**config.mk**
```make
export PLATFORM = asap7
export DESIGN_NAME = bcd_display_feeder
export DESIGN_NICKNAME = d
export VERILOG_FILES = /design/src/rtl/bcd_display_feeder_pkg.sv /design/src/rtl/bcd_display_feeder_bin_to_bcd_seq.sv /design/src/rtl/bcd_display_feeder.sv
export SDC_FILE = /design/constraint.sdc
export NUM_CORES = 1
export LEC_CHECK = 0
export ABC_AREA = 1
export ABC_CLOCK_PERIOD_IN_PS = 270
export BUFFER_PORTS_ARGS = -buffer_cell BUFx2_ASAP7_75t_R
export CAP_MARGIN = 5
export CORE_MARGIN = 1.5
export CORE_UTILIZATION = 28
export CORNER = TC
export CTS_CLUSTER_DIAMETER = 50
export DETAILED_ROUTE_END_ITERATION = 8
export GPL_TIMING_DRIVEN = 0
export SETUP_SLACK_MARGIN = 5.0
export SLEW_MARGIN = 10
export SYNTH_ARGS = -nofsm -noshare
export SYNTH_HDL_FRONTEND = slang
export SYNTH_SLANG_ARGS = --single-unit
```
**constraint.sdc**
```tcl
# times in ps, capacitances in fF
create_clock -name clk -period 270 [get_ports clk]
set_clock_uncertainty 10 [all_clocks]
set_input_delay 54 -clock clk [delete_from_list [all_inputs] [get_ports clk]]
set_output_delay 54 -clock clk [all_outputs]
set_load 3 [all_outputs]
```
**src/rtl/bcd_display_feeder_pkg.sv**
```systemverilog
// bcd_display_feeder_pkg: shared states, BCD constants and the add-3 helper.
package bcd_display_feeder_pkg;
  typedef enum logic [1:0] {IDLE, CONVERT, WAIT_DISP, HOLDOFF} state_t;
  localparam int BCD_DIGITS = 4;
  localparam int BCD_W = 4 * BCD_DIGITS;
  localparam logic [13:0] MAX_VALUE = 14'd9999;
  localparam logic [3:0] ADD3_THRESH = 4'd5;
  function automatic logic [BCD_W-1:0] add3(input logic [BCD_W-1:0] b);
    logic [BCD_W-1:0] r;
    r = b;
    for (int k = 0; k < BCD_DIGITS; k++)
      r[4*k+:4] = b[4*k+:4] + ((b[4*k+:4] >= ADD3_THRESH) ? 4'd3 : 4'd0);
    return r;
  endfunction
endpackage

```
**src/rtl/bcd_display_feeder_bin_to_bcd_seq.sv**
```systemverilog
// bin_to_bcd_seq: sequential double dabble, one input bit per cycle.
module bin_to_bcd_seq
  import bcd_display_feeder_pkg::*;
#(
  parameter int BIN_W = 14
) (
  input  logic             clk,
  input  logic             rst,
  input  logic             i_start,
  input  logic [BIN_W-1:0] i_bin_in,
  output logic             o_busy,
  output logic             o_done,
  output logic [BCD_W-1:0] o_bcd_out
);
  localparam int CW = $clog2(BIN_W + 1);
  logic [BIN_W-1:0] r_bin;
  logic [BCD_W-1:0] r_bcd;
  logic [CW-1:0]    r_cnt;
  logic             r_busy;
  logic             r_done;
  logic [BCD_W-1:0] w_adj;
  assign w_adj = add3(r_bcd);
  always_ff @(posedge clk) begin
    if (rst) begin
      r_bin  <= '0;
      r_bcd  <= '0;
      r_cnt  <= '0;
      r_busy <= 1'b0;
      r_done <= 1'b0;
    end else begin
      r_done <= 1'b0;
      if (i_start) begin
        r_bin  <= i_bin_in;
        r_bcd  <= '0;
        r_cnt  <= CW'(BIN_W);
        r_busy <= 1'b1;
      end else if (r_busy) begin
        r_bcd <= {w_adj[BCD_W-2:0], r_bin[BIN_W-1]};
        r_bin <= r_bin << 1;
        r_cnt <= r_cnt - 1'b1;
        if (r_cnt == CW'(1)) begin
          r_busy <= 1'b0;
          r_done <= 1'b1;
        end
      end
    end
  end
  assign o_busy    = r_busy;
  assign o_done    = r_done;
  assign o_bcd_out = r_bcd;
endmodule

```
**src/rtl/bcd_display_feeder.sv**
```systemverilog
// bcd_display_feeder: accepts binary values, converts to BCD and feeds the display
// stage with a latch pulse, rate-limited by a refresh holdoff.
module bcd_display_feeder
  import bcd_display_feeder_pkg::*;
#(
  parameter int BIN_W          = 14,
  parameter int REFRESH_CYCLES = 1000000
) (
  input  logic             clk,
  input  logic             rst,
  input  logic             i_value_valid,
  input  logic [BIN_W-1:0] i_value_in,
  output logic             o_value_ready,
  input  logic             i_disp_busy,
  output logic             o_disp_latch,
  output logic [BCD_W-1:0] o_disp_data,
  output logic             o_overflow
);
  localparam int HW = $clog2(REFRESH_CYCLES);
  state_t           r_state, w_next;
  logic [HW-1:0]    r_hold;
  logic             w_accept, w_sat, w_busy, w_done, w_fire;
  logic [BIN_W-1:0] w_bin;
  logic [BCD_W-1:0] w_bcd;
  assign w_accept = (r_state == IDLE) && i_value_valid;
  assign w_sat    = i_value_in > BIN_W'(MAX_VALUE);
  assign w_bin    = w_sat ? BIN_W'(MAX_VALUE) : i_value_in;
  assign w_fire   = (r_state == WAIT_DISP) && !i_disp_busy;
  bin_to_bcd_seq #(.BIN_W(BIN_W)) u_conv (
    .clk      (clk),
    .rst      (rst),
    .i_start  (w_accept),
    .i_bin_in (w_bin),
    .o_busy   (w_busy),
    .o_done   (w_done),
    .o_bcd_out(w_bcd)
  );
  always_comb begin
    w_next = r_state;
    unique case (r_state)
      IDLE:      w_next = i_value_valid ? CONVERT : IDLE;
      CONVERT:   w_next = (w_done && !w_busy) ? WAIT_DISP : CONVERT;
      WAIT_DISP: w_next = i_disp_busy ? WAIT_DISP : HOLDOFF;
      HOLDOFF:   w_next = (r_hold <= HW'(1)) ? IDLE : HOLDOFF;
      default:   w_next = IDLE;
    endcase
  end
  // ready for acceptance exactly REFRESH_CYCLES edges after the latch edge
  always_ff @(posedge clk) begin
    if (rst) begin
      r_state       <= IDLE;
      o_value_ready <= 1'b1;
      o_disp_latch  <= 1'b0;
      o_disp_data   <= '0;
      o_overflow    <= 1'b0;
      r_hold        <= '0;
    end else begin
      r_state       <= w_next;
      o_value_ready <= (w_next == IDLE);
      o_disp_latch  <= w_fire;
      if (w_fire) begin
        o_disp_data <= w_bcd;
        r_hold      <= HW'(REFRESH_CYCLES - 1);
      end else if (r_state == HOLDOFF) begin
        r_hold <= r_hold - 1'b1;
      end
      if (w_accept) o_overflow <= w_sat;
    end
  end
endmodule
```
# Yosys cells after proc, flatten, opt, wreduce, memory -nomap -nowiden
# Cells that the tools add are included.
[word_totals]
ff_bits = 77
inputBits = 18
[classes]
add_sub_neg = 6
n_lt_le_gt_ge = 6
n_eq_ne = 4
muxes = 20
n_bitwise = 1
n_reduce_logical = 12
[ops]
columns = ["cell", "count"]
rows = [
  ["$mux 14", 3],
  ["$mux 20", 2],
  ["$le 20x1->1 const B", 1],
  ["$sub 20x1->20 const B", 1],
  ["$ge 4x3->1 const B", 4],
  ["$gt 14x14->1 const B", 1],
  ["$add 4x4->4", 3],
  ["$mux 2", 6],
  ["$mux 4", 2],
  ["$pmux 2 s4", 1],
  ["$mux 1", 6],
  ["$eq 2x2->1 const B", 2],
  ["$eq 4x1->1 const B", 1],
  ["$logic_not 2->1", 2],
  ["$reduce_bool 2->1", 2],
  ["$reduce_or 2->1", 2],
  ["$sub 4x1->4 const B", 1],
  ["$add 3x3->3", 1],
  ["$logic_and 1x1->1", 3],
  ["$reduce_or 3->1", 1],
  ["$eq 2x1->1 const B", 1],
  ["$logic_not 1->1", 2],
  ["$not 1->1", 1],
]

# Logic depth before layout (Yosys ltp)
# Gate-level depths: netlist of run 1.
[logic_depth]
depth_word = 5
depth_mapped = 8
depth_no_buf = 8

# Cells and area by module
# From an unflattened synthesis of run 1, not the netlist that was laid out.
[unflattened]
cells_unflattened = 456
area_unflattened_um2 = 58.903
[modules_own_cells]
columns = ["module", "n_inst", "cells_each", "area_per_inst_um2", "seq_area_each_um2"]
rows = [
  ["bcd_display_feeder", 1, 245, 31.187, 11.956],
  ["bin_to_bcd_seq", 1, 211, 27.717, 10.498],
]

# Worst setup path after synthesis of run 1
# OpenSTA, ideal clock, no wires.
[synth_path]
path_type = "reg2reg"
from = "register r_state[0]"
to = "register r_hold[15]"
arrival_ps = 216.0
t_required_ps = 239.7
slack_ps = 23.7
path_stages_with_launch = 8
n_path_buf = 0
path_cell_list = "DFFHQNx1 > NOR2x2 > NAND3x2 > NOR2x2 > AND2x4 > NAND2x1 > OAI21x1 > NOR2x2"
[synth_between]
elab_chain_cells = 3
elab_cells_between_ends = 4
cone_classes = "2 x eq/ne; 2 x reduce/logical"
[synth_rtl]
columns = ["item", "line", "text"]
rows = [
  ["start, declared", "bcd_display_feeder.sv:20", "state_t r_state, w_next;"],
  ["start signal, assigned", "bcd_display_feeder.sv:58", "r_state <= w_next;"],
  ["$eq 2x2->1", "bcd_display_feeder.sv:28", "assign w_fire = (r_state == WAIT_DISP) && !i_disp_busy;"],
  ["$logic_and 1x1->1", "bcd_display_feeder.sv:28", ""],
  ["$reduce_or 2->1 (no source line)", "n/a", ""],
  ["end signal, assigned", "bcd_display_feeder.sv:63", "r_hold <= HW'(REFRESH_CYCLES - 1);"],
  ["end signal, assigned", "bcd_display_feeder.sv:65", "r_hold <= r_hold - 1'b1;"],
  ["end, declared", "bcd_display_feeder.sv:21", "logic [HW-1:0] r_hold;"],
]
# Parallel ways exist; a longest one is shown, timed or not.
# A chain may end at the register's enable or synchronous reset.

# Worst setup path in the final report of run 1
[layout_path]
from = "register r_state[1]"
to = "register r_hold[11]"
# The elaborated chain is that of the path after synthesis.

==> results of run 1 <==
-- placed cells by master, fill, tap and decap left out, types with 3 or more instances in the layout --
cell / Yosys / layout
BUFx3: 5 / 14
NOR3x1: 5 / 5
NOR2x2: 7 / 8
NOR2x1: 19 / 18
AOI22x1: 5 / 5
AOI221x1: 5 / 5
OA21x2: 26 / 26
AO21x1: 40 / 40
AO22x2: 15 / 15
OR3x1: 8 / 8
DFFHQNx1: 77 / 76
AND2x2: 21 / 21
XOR2x2: 6 / 6
OAI21x1: 6 / 6
INVx3: 2 / 5
BUFx2: 7 / 44
BUFx6f: 2 / 3
OA211x2: 3 / 3
INVx1: 72 / 72
BUFx4f: 2 / 3
AO22x1: 3 / 3
AOI21x1: 23 / 23
INVx2: 4 / 4
BUFx4: 0 / 9
NAND2x1: 35 / 35
AND4x1: 5 / 5
NAND3x1: 5 / 5
AND3x1: 13 / 13
-- layer usage --
layer | vias up | track usage [%]
M5 | 0 | 0.986
M6 | 0 | 0
M2 | 1942 | 9.80
M4 | 30 | 2.16
M1 | 1508 | -
M7 | - | 0
M3 | 132 | 8.43
-- registers in the layout (all words and copies together), names as in the netlist --
name              count
o_disp_data          16
u_conv.r_bin         14
o_disp_latch          1
u_conv.o_busy         1
r_state               2
o_overflow            1
u_conv.r_cnt          4
u_conv.o_done         1
r_hold               20
o_value_ready         1
u_conv.o_bcd_out     16
-- final timing paths --
kind	slack (ps)	start	endpoint	cells after the start
max	13	r_state[1]	r_hold[11]	7
min	18	i_value_in[1]	u_conv.r_bin[1]	4
max reg2reg	13	r_state[1]	r_hold[11]	7
min reg2reg	50	u_conv.o_bcd_out[6]	u_conv.o_bcd_out[6]	1
-- per-stage QoR --
stage                     cell area [um^2]  setup slack (ps)  std cells  total power [uW]  utilization (%)
after floorplan                       55.1              23.7        426               462                -
after global placement                60.7              9.89        564               478             31.5
after global routing                  63.6              6.23        590               726             33.0
after CTS                             62.6              7.86        580               710             32.5
final                                 63.6              13.4        590               706             33.0
after detailed placement              60.7              7.77        564               479             31.5
-- where the power goes --
| group | internal (uW) | switching (uW) |
|---|---|---|
| registers | 355 | 9.15 |
| clock network | 114 | 126 |
| logic | 45.3 | 55.5 |
-- repair_timing --
item,CTS,global route
resized for setup,0,2
endpoints found under the setup margin,0,19
setup buffers,0,10
-- cells by family after synthesis --
| logic type | Yosys count | share of synthesized area (%) |
|---|---|---|
| AOI/OAI and AO/OA | 128 | 26.4 |
| and+or+nand+nor | 120 | 21.7 |
| buffers and inverters | 94 | 9.08 |
| DFF | 77 | 40.8 |
| xor gates and xnor gates | 7 | 2.04 |
-- synth_stat cells, drive strengths merged --
library cell and count:
XOR2 6, DFFHQN 77, AO21 40, AND4 5
OAI22 1, AND2 22, OA211 3, AOI22 5
AND3 13, NOR3 5, AO22 18, NOR2 26
NAND2 35, NAND3 6, OA21 26, XNOR2 1
AOI21 23, OR3 8, BUF 16, OAI21 6
AOI211 1, INV 78, AOI221 5
-- layout make-up --
| type | instances | share of cell area (%) |
|---|---|---|
| Inverter | 78 | 5.55 |
| Multi-Input combinational cell | 255 | 43.6 |
| Tap cell | 102 | 4.68 |
| Timing Repair Buffer | 46 | 5.60 |
| Clock inverter | 4 | 0.528 |
| Clock buffer | 12 | 2.43 |
| Buffer | 16 | 2.32 |
| Sequential cell | 77 | 35.3 |
-- worst max-delay path, stage by stage, from the launching register on --
cell	delay, ps
DFFHQNx1	70
BUFx3	29
OR3x1	28
BUFx3	27
AND2x2	25
BUFx3	28
INVx3	20
AOI21x1	12
==> results.sh, run 1 <==
export IMPL_seq_area_um2=22.5
export IMPL_die_y_um=17.0
export IMPL_via_per_inst=6.12
export IMPL_cts_sinks=77
export IMPL_yosysTopAreaCell="DFFHQNx1"
export IMPL_dr_pass1_iters=3
export IMPL_path_class="reg -> reg"
export IMPL_wl_per_cell_um=1.71
export IMPL_syn_nets=444
export IMPL_drt_iter0_drc=44
export IMPL_overflow=0
export IMPL_min_period_ps=257
export IMPL_fmax_ghz=3.90
export IMPL_rsz0062_at_grt="no"
export IMPL_netlist_area_um2=55.1
export IMPL_required_ps=321
export IMPL_synth_cells=426
export IMPL_maxCapViolCount=0
export IMPL_start_util_pct=28.6
export IMPL_hpwlAfterDp_um=758
export IMPL_drc_errors=0
export IMPL_final_nets=501
export IMPL_wl_m2_um=428
export IMPL_power_leakage_uw=0.0599
export IMPL_portBuffers=36
export IMPL_die_x_um=17.0
export IMPL_grt_pass1_wl_mm=1.63
export IMPL_synth_top_cells_by_area="DFFHQNx1, AO21x1, INVx1"
export IMPL_synth_seq_cells=77
export IMPL_irDropWorstVdd_mv=3.04
export IMPL_worstSetupEndpointType="register"
export IMPL_drive_above_1_share_pct=34.2
export IMPL_grt_pass1_vias=3444
export IMPL_globalplace_congestion=0.497
export IMPL_tightest_slew_ps=66.8
export IMPL_finalCritPeriodShare_pct=95.0
export IMPL_h_tree_depth=3
export IMPL_wirelength_mm=1.01
export IMPL_grt_max_degree=14
export IMPL_hold_viol_final=0
export IMPL_highest_layer="M5"
export IMPL_min_path_type="in -> reg"
export IMPL_fin_hold_ws_ps=17.7
export IMPL_hold_buffers=0
export IMPL_io_pins=37
export IMPL_p_per_area_nw_per_um2=11100
export IMPL_synth_top_area_share_pct=40.8
export IMPL_slew_violations=0
export IMPL_syn_to_final_growth_pct=15.4
export IMPL_wl_m3_um=481
export IMPL_yosysSeqAreaShare_pct=40.8
export IMPL_antennaDiodeCount=0
export IMPL_yosysUniqueCellTypes=32
export IMPL_outcome="finished, final reports clean"
export IMPL_fill_cells=893
export IMPL_cts_path_max_buffers=2
export IMPL_cp_start_kind="register"
export IMPL_setup_tns_ps=0
export IMPL_cts_root_buf="BUFx4"
export IMPL_cts_tree="built"
export IMPL_finalSetupViolCount=0
export IMPL_synth_warnings=1
export IMPL_final_antenna_net_count=0
export IMPL_die_area_um2=290
export IMPL_vias=3612
export IMPL_clk_latency_ps=65
export IMPL_grt_usage_pct=4.38
export IMPL_multi_input_area_um2=27.7
export IMPL_dr_wl_m4_um=76
export IMPL_core_um2=193
export IMPL_relSlewSlack_pct=79.1
export IMPL_syn_area_per_cell_um2=0.129
export IMPL_arrival_ps=308
export IMPL_clkTransAtPathRegs_ps=24
export IMPL_numCtsBuffers=9
export IMPL_fp_row_count=51
export IMPL_crit_path_max_fanout=10
No activity file was read; power rests on OpenSTA's default activity.
==> run 2, diff against run 1 <==
--- a/config.mk
+++ b/config.mk
@@ -6,7 +6,7 @@
 export NUM_CORES = 1
 export LEC_CHECK = 0
 export ABC_AREA = 1
-export ABC_CLOCK_PERIOD_IN_PS = 270
+export ABC_CLOCK_PERIOD_IN_PS = 267
 export BUFFER_PORTS_ARGS = -buffer_cell BUFx2_ASAP7_75t_R
 export CAP_MARGIN = 5
 export CORE_MARGIN = 1.5
==> constraint.sdc (replaced) <==
# times in ps, capacitances in fF
create_clock -name clk -period 267 [get_ports clk]
set_clock_uncertainty 10 [all_clocks]
set_input_delay 53.4 -clock clk [delete_from_list [all_inputs] [get_ports clk]]
set_output_delay 53.4 -clock clk [all_outputs]
set_load 3 [all_outputs]
==> results.sh, run 2 (synthesis gave the netlist of run 1 again) <==
export IMPL_clk_latency_ps=65
export IMPL_r2r_end="o_disp_data[13]"
export IMPL_min_period_ps=253
export IMPL_fmax_ghz=3.95
export IMPL_layout_common_cells="DFFHQNx1, INVx1, BUFx2"
export IMPL_drive_above_1_share_pct=33.6
export IMPL_irDropWorstVdd_mv=3.07
export IMPL_reg2reg_depth=6
export IMPL_startpoint="r_state[1]"
export IMPL_maxCapViolCount=0
export IMPL_dr_pass1_iters=4
export IMPL_grt_max_degree=14
export IMPL_fill_cells=889
export IMPL_crit_top_cell="BUFx6f"
export IMPL_core_um2=193
export IMPL_min_path_type="in -> reg"
export IMPL_power_uw=714
export IMPL_relSlewSlack_pct=79.4
export IMPL_drt_iter0_drc=59
export IMPL_syn_to_final_growth_pct=15.0
export IMPL_r2r_start="r_state[1]"
export IMPL_place_area_um2=60.7
export IMPL_drc_errors=0
export IMPL_hold_viol_final=0
export IMPL_vias=3586
export IMPL_path_class="reg -> reg"
export IMPL_pre_cts_ws_ps=4.77
export IMPL_arrival_ps=297
export IMPL_cts_root_buf="BUFx4"
export IMPL_final_core_util_pct=32.9
export IMPL_final_nets=498
export IMPL_grt_usage_pct=4.38
export IMPL_m2_usage_pct=9.79
export IMPL_grt_pass1_vias=3452
export IMPL_slew_violations=0
export IMPL_tightest_slew_ps=66.0
export IMPL_globalplace_congestion=0.497
export IMPL_die_y_um=17.0
export IMPL_r2r_slack_ps=14
export IMPL_crit_path_max_fanout=10
export IMPL_crit_end="o_disp_data[13]"
export IMPL_die_x_um=17.0
export IMPL_switching_share_pct=27.1
export IMPL_outcome="finished, final reports clean"
export IMPL_io_pins=37
export IMPL_cts_tree="built"
export IMPL_wirelength_mm=1.00
export IMPL_internal_power_uw=520
export IMPL_clkTransAtPathRegs_ps=24
export IMPL_holdCritStartpoint="i_value_in[1]"
export IMPL_cts_path_max_buffers=2
export IMPL_numCtsBuffers=9
export IMPL_h_tree_depth=3
export IMPL_final_common_cell="DFFHQNx1"
export IMPL_finalSetupViolCount=0
export IMPL_largest_reg_flops=20
export IMPL_cts_sinks=77
export IMPL_via_per_inst=6.11
export IMPL_comb_power_share_pct=14.3
export IMPL_setup_tns_ps=0
export IMPL_start_util_pct=28.6
export IMPL_crit_slowest_cell="DFFHQNx1"
export IMPL_wl_per_cell_um=1.71
export IMPL_rsz0062_at_grt="yes"
export IMPL_finalCritPeriodShare_pct=94.8
export IMPL_required_ps=311
export IMPL_overflow=0
export IMPL_fp_row_count=51
export IMPL_hpwlAfterDp_um=758
export IMPL_power_leakage_uw=0.0593
export IMPL_cp_start_kind="register"
export IMPL_grt_pass1_wl_mm=1.63
export IMPL_p_per_area_nw_per_um2=11300
export IMPL_slowest_delay_ps=70
export IMPL_top_register="r_hold"
export IMPL_final_antenna_net_count=0
export IMPL_p_switching_uw=194
export IMPL_die_area_um2=290
export IMPL_worstSetupEndpointType="register"
export IMPL_clock_power_share_pct=34.1
export IMPL_top_usage_layer="M2"
export IMPL_pwr_share_seq_pct=51.6
export IMPL_globalRoutem4Util_pct=2.16
export IMPL_setup_ws_ps=13.8
export IMPL_worstPathCellList="BUFx3 -> OR3x1 -> BUFx6f -> NOR2x2 -> BUFx6f -> AO22x2"
export IMPL_antennaDiodeCount=0
export IMPL_portBuffers=36
export IMPL_m3_usage_pct=8.45
export IMPL_fin_area_um2=63.3
[run 2: final cells by class]
class | count | area (um^2) | share of cell area, %
buffer | 16 | 1.56 | 2.46
clock buffer | 12 | 1.55 | 2.44
clock inverter | 4 | 0.335 | 0.530
inverter | 78 | 3.53 | 5.57
multi-input combinational | 255 | 27.7 | 43.7
sequential | 77 | 22.5 | 35.5
tap | 102 | 2.97 | 4.70
timing repair buffer | 43 | 3.24 | 5.11
[run 2: how the worst min path moves through the flow]
stage / to / cells past startpoint
final: u_conv.r_bin[1] / 4
after global routing: u_conv.r_bin[11] / 3
after CTS: u_conv.r_bin[11] / 3
after detailed placement: u_conv.o_bcd_out[6] / 1
after global placement: u_conv.o_bcd_out[10] / 1
after floorplan: u_conv.o_bcd_out[10] / 1
[run 2: metrics by stage]
step | cells | hold slack (ps)
floorplan | 426 | 47.4
global placement | 564 | 50.0
detailed placement | 564 | 48.9
CTS | 581 | 14.7
global route | 587 | 12.9
finish | 587 | 17.0
[run 2: routing by layer]
| metal | routed length, um | vias up | share of wire, % |
|---|---|---|---|
| M1 | - | 1502 | - |
| M2 | 430 | 1918 | 43 |
| M7 | 0 | - | 0 |
| M4 | 73 | 27 | 7.3 |
| M6 | 0 | 0 | 0 |
| M5 | 22 | 0 | 2.2 |
| M3 | 475 | 139 | 47 |
[run 2: power by group through the flow]
stage | Combinational, uW | Clock (uW) | Sequential (uW)
final | 102 | 243 | 368
after floorplan | 85.8 | 0 | 382
after CTS | 103 | 247 | 368
after global placement | 101 | 0 | 383
after detailed placement | 102 | 0 | 383
after global routing | 108 | 258 | 369
[run 2: timing repair]
action / CTS / global route
resized for setup: 0 / 3
pin swaps: 0 / 2
setup buffers: 1 / 6
hold buffers: 0 / 0
endpoints found under the setup margin: 1 / 12
[run 2: worst max-delay path, delay by kind of cell (launching register included)]
family / cells / cell delay, ps
DFF: 1 / 70
buffers and inverters: 3 / 80
AOI/OAI and AO/OA: 1 / 24
and+or+nand+nor: 2 / 56
==> run 3, diff against run 2 <==
--- a/config.mk
+++ b/config.mk
@@ -9,12 +9,15 @@
 export ABC_CLOCK_PERIOD_IN_PS = 267
 export BUFFER_PORTS_ARGS = -buffer_cell BUFx2_ASAP7_75t_R
 export CAP_MARGIN = 5
+export CELL_PAD_IN_SITES_DETAIL_PLACEMENT = 1
+export CELL_PAD_IN_SITES_GLOBAL_PLACEMENT = 1
 export CORE_MARGIN = 1.5
 export CORE_UTILIZATION = 28
 export CORNER = TC
 export CTS_CLUSTER_DIAMETER = 50
 export DETAILED_ROUTE_END_ITERATION = 8
 export GPL_TIMING_DRIVEN = 0
+export PLACE_DENSITY_LB_ADDON = 0.1
 export SETUP_SLACK_MARGIN = 5.0
 export SLEW_MARGIN = 10
 export SYNTH_ARGS = -nofsm -noshare
==> results.sh, run 3 (synthesis gave the netlist of run 1 again) <==
export IMPL_p_switching_uw=189
export IMPL_cts_path_max_buffers=2
export IMPL_cts_sinks=77
export IMPL_clk_latency_ps=65
export IMPL_final_cells=588
export IMPL_layout_common_cells="DFFHQNx1, INVx1, BUFx2"
export IMPL_die_area_um2=290
export IMPL_arrival_ps=307
export IMPL_setup_tns_ps=0
export IMPL_clock_power_share_pct=34.0
export IMPL_worstSetupEndpointType="register"
export IMPL_antennaDiodeCount=0
export IMPL_drt_iter0_drc=55
export IMPL_maxCapViolCount=0
export IMPL_cts_root_buf="BUFx4"
export IMPL_io_pins=37
export IMPL_power_leakage_uw=0.0597
export IMPL_holdCritStartpoint="i_value_in[1]"
export IMPL_clkTransAtPathRegs_ps=25
export IMPL_relSlewSlack_pct=77.7
export IMPL_final_nets=501
export IMPL_startpoint="r_hold[2]"
export IMPL_r2r_slack_ps=11
export IMPL_dr_wl_m4_um=45
export IMPL_grt_usage_pct=4.96
export IMPL_fmax_ghz=3.90
export IMPL_p_per_area_nw_per_um2=11300
export IMPL_min_period_ps=256
export IMPL_min_path_type="in -> reg"
export IMPL_die_x_um=17.0
export IMPL_irDropWorstVdd_mv=2.40
export IMPL_globalplace_congestion=0.520
export IMPL_wl_m2_um=521
export IMPL_m2_usage_pct=11.5
export IMPL_cts_tree="built"
export IMPL_start_util_pct=28.6
export IMPL_numCtsBuffers=9
export IMPL_rsz0062_at_grt="yes"
export IMPL_drive_above_1_share_pct=34.0
export IMPL_r2r_end="r_hold[15]"
export IMPL_core_um2=193
export IMPL_top_usage_layer="M2"
export IMPL_outcome="finished, final reports clean"
export IMPL_tightest_slew_ps=71.4
export IMPL_grt_max_degree=13
export IMPL_hold_depth=4
export IMPL_die_y_um=17.0
export IMPL_wirelength_mm=1.11
export IMPL_via_per_inst=6.12
export IMPL_syn_to_final_growth_pct=15.4
export IMPL_final_common_cell="DFFHQNx1"
export IMPL_wl_m3_um=513
export IMPL_r2r_start="r_hold[2]"
export IMPL_final_antenna_net_count=0
export IMPL_min_to="u_conv.r_bin[1]"
export IMPL_portBuffers=36
export IMPL_largest_reg_flops=20
export IMPL_grt_pass1_vias=3561
export IMPL_dr_pass1_iters=2
export IMPL_wl_per_cell_um=1.89
export IMPL_finalSetupViolCount=0
export IMPL_switching_share_pct=26.4
export IMPL_h_tree_depth=3
export IMPL_grt_pass1_wl_mm=1.81
export IMPL_dp_cells=564
export IMPL_comb_power_share_pct=14.5
export IMPL_internal_power_uw=526
export IMPL_globalRoutem4Util_pct=1.73
export IMPL_slew_violations=0
export IMPL_overflow=0
export IMPL_finalCritPeriodShare_pct=95.9
export IMPL_pwr_share_seq_pct=51.5
export IMPL_cp_start_kind="register"
export IMPL_reg2reg_depth=8
export IMPL_crit_path_max_fanout=5
export IMPL_fp_row_count=51
export IMPL_required_ps=318
export IMPL_hold_viol_final=0
export IMPL_drc_errors=0
export IMPL_top_register="r_hold"
export IMPL_hpwlAfterDp_um=811
export IMPL_path_class="reg -> reg"
export IMPL_vias=3601
export IMPL_m3_usage_pct=9.46
[run 3: repair_timing]
item	in CTS	in global routing
endpoints found under the setup margin	13	24
resized for setup	0	4
pin swaps	2	5
hold buffers	0	0
setup buffers	3	7
[run 3: worst max-delay path by stage]
stage                            endpoint  slack (ps)  cells past startpoint
final                          r_hold[15]          11                      8
after global routing      u_conv.r_bin[8]           3                      6
after CTS                      r_hold[18]           5                      7
after detailed placement  o_disp_data[12]         0.8                      6
after global placement    o_disp_data[11]           3                      6
after floorplan                r_hold[15]          21                      7
[run 3: power groups by stage]
stage | sequential, uW | combinational [uW] | clock [uW]
global route | 369 | 111 | 262
finish | 368 | 104 | 243
floorplan | 382 | 85.8 | 0
global placement | 383 | 103 | 0
detailed placement | 383 | 103 | 0
CTS | 368 | 104 | 250
[run 3: routing by layer]
layer | share of wire (%) | vias to the layer above
M7 | 0 | -
M6 | 0 | 0
M5 | 2.6 | 0
M4 | 4.1 | 29
M3 | 46 | 73
M2 | 47 | 1993
M1 | - | 1506
[run 3: cell type report]
cell class | count | area, um^2
fill | 1112 | 129
multi-input combinational | 255 | 27.7
sequential | 77 | 22.5
inverter | 78 | 3.53
timing repair buffer | 46 | 3.50
tap | 102 | 2.97
clock buffer | 12 | 1.63
buffer | 16 | 1.53
clock inverter | 2 | 0.175
[run 3: metrics by stage]
stage                     hold slack [ps]  total power (uW)  utilization, %  setup WS (ps)  instance area [um^2]
after detailed placement             50.4               486            31.5          0.775                  60.7
after floorplan                      47.4               468               -           20.7                  55.1
after CTS                            12.1               723            32.6           5.29                  62.8
after global placement               50.3               486            31.5           2.67                  60.7
after global routing                 11.0               742            33.0           2.51                  63.5
final                                14.4               715            33.0           10.9                  63.5
[run 3: critical path, stage by stage (launching register included)]
cell	delay, ps
DFFHQNx1	65
NAND2x1	27
INVx2	16
NAND3x2	27
NOR2x2	25
AND2x4	27
NAND2x1	14
AND2x2	27
NOR2x2	10
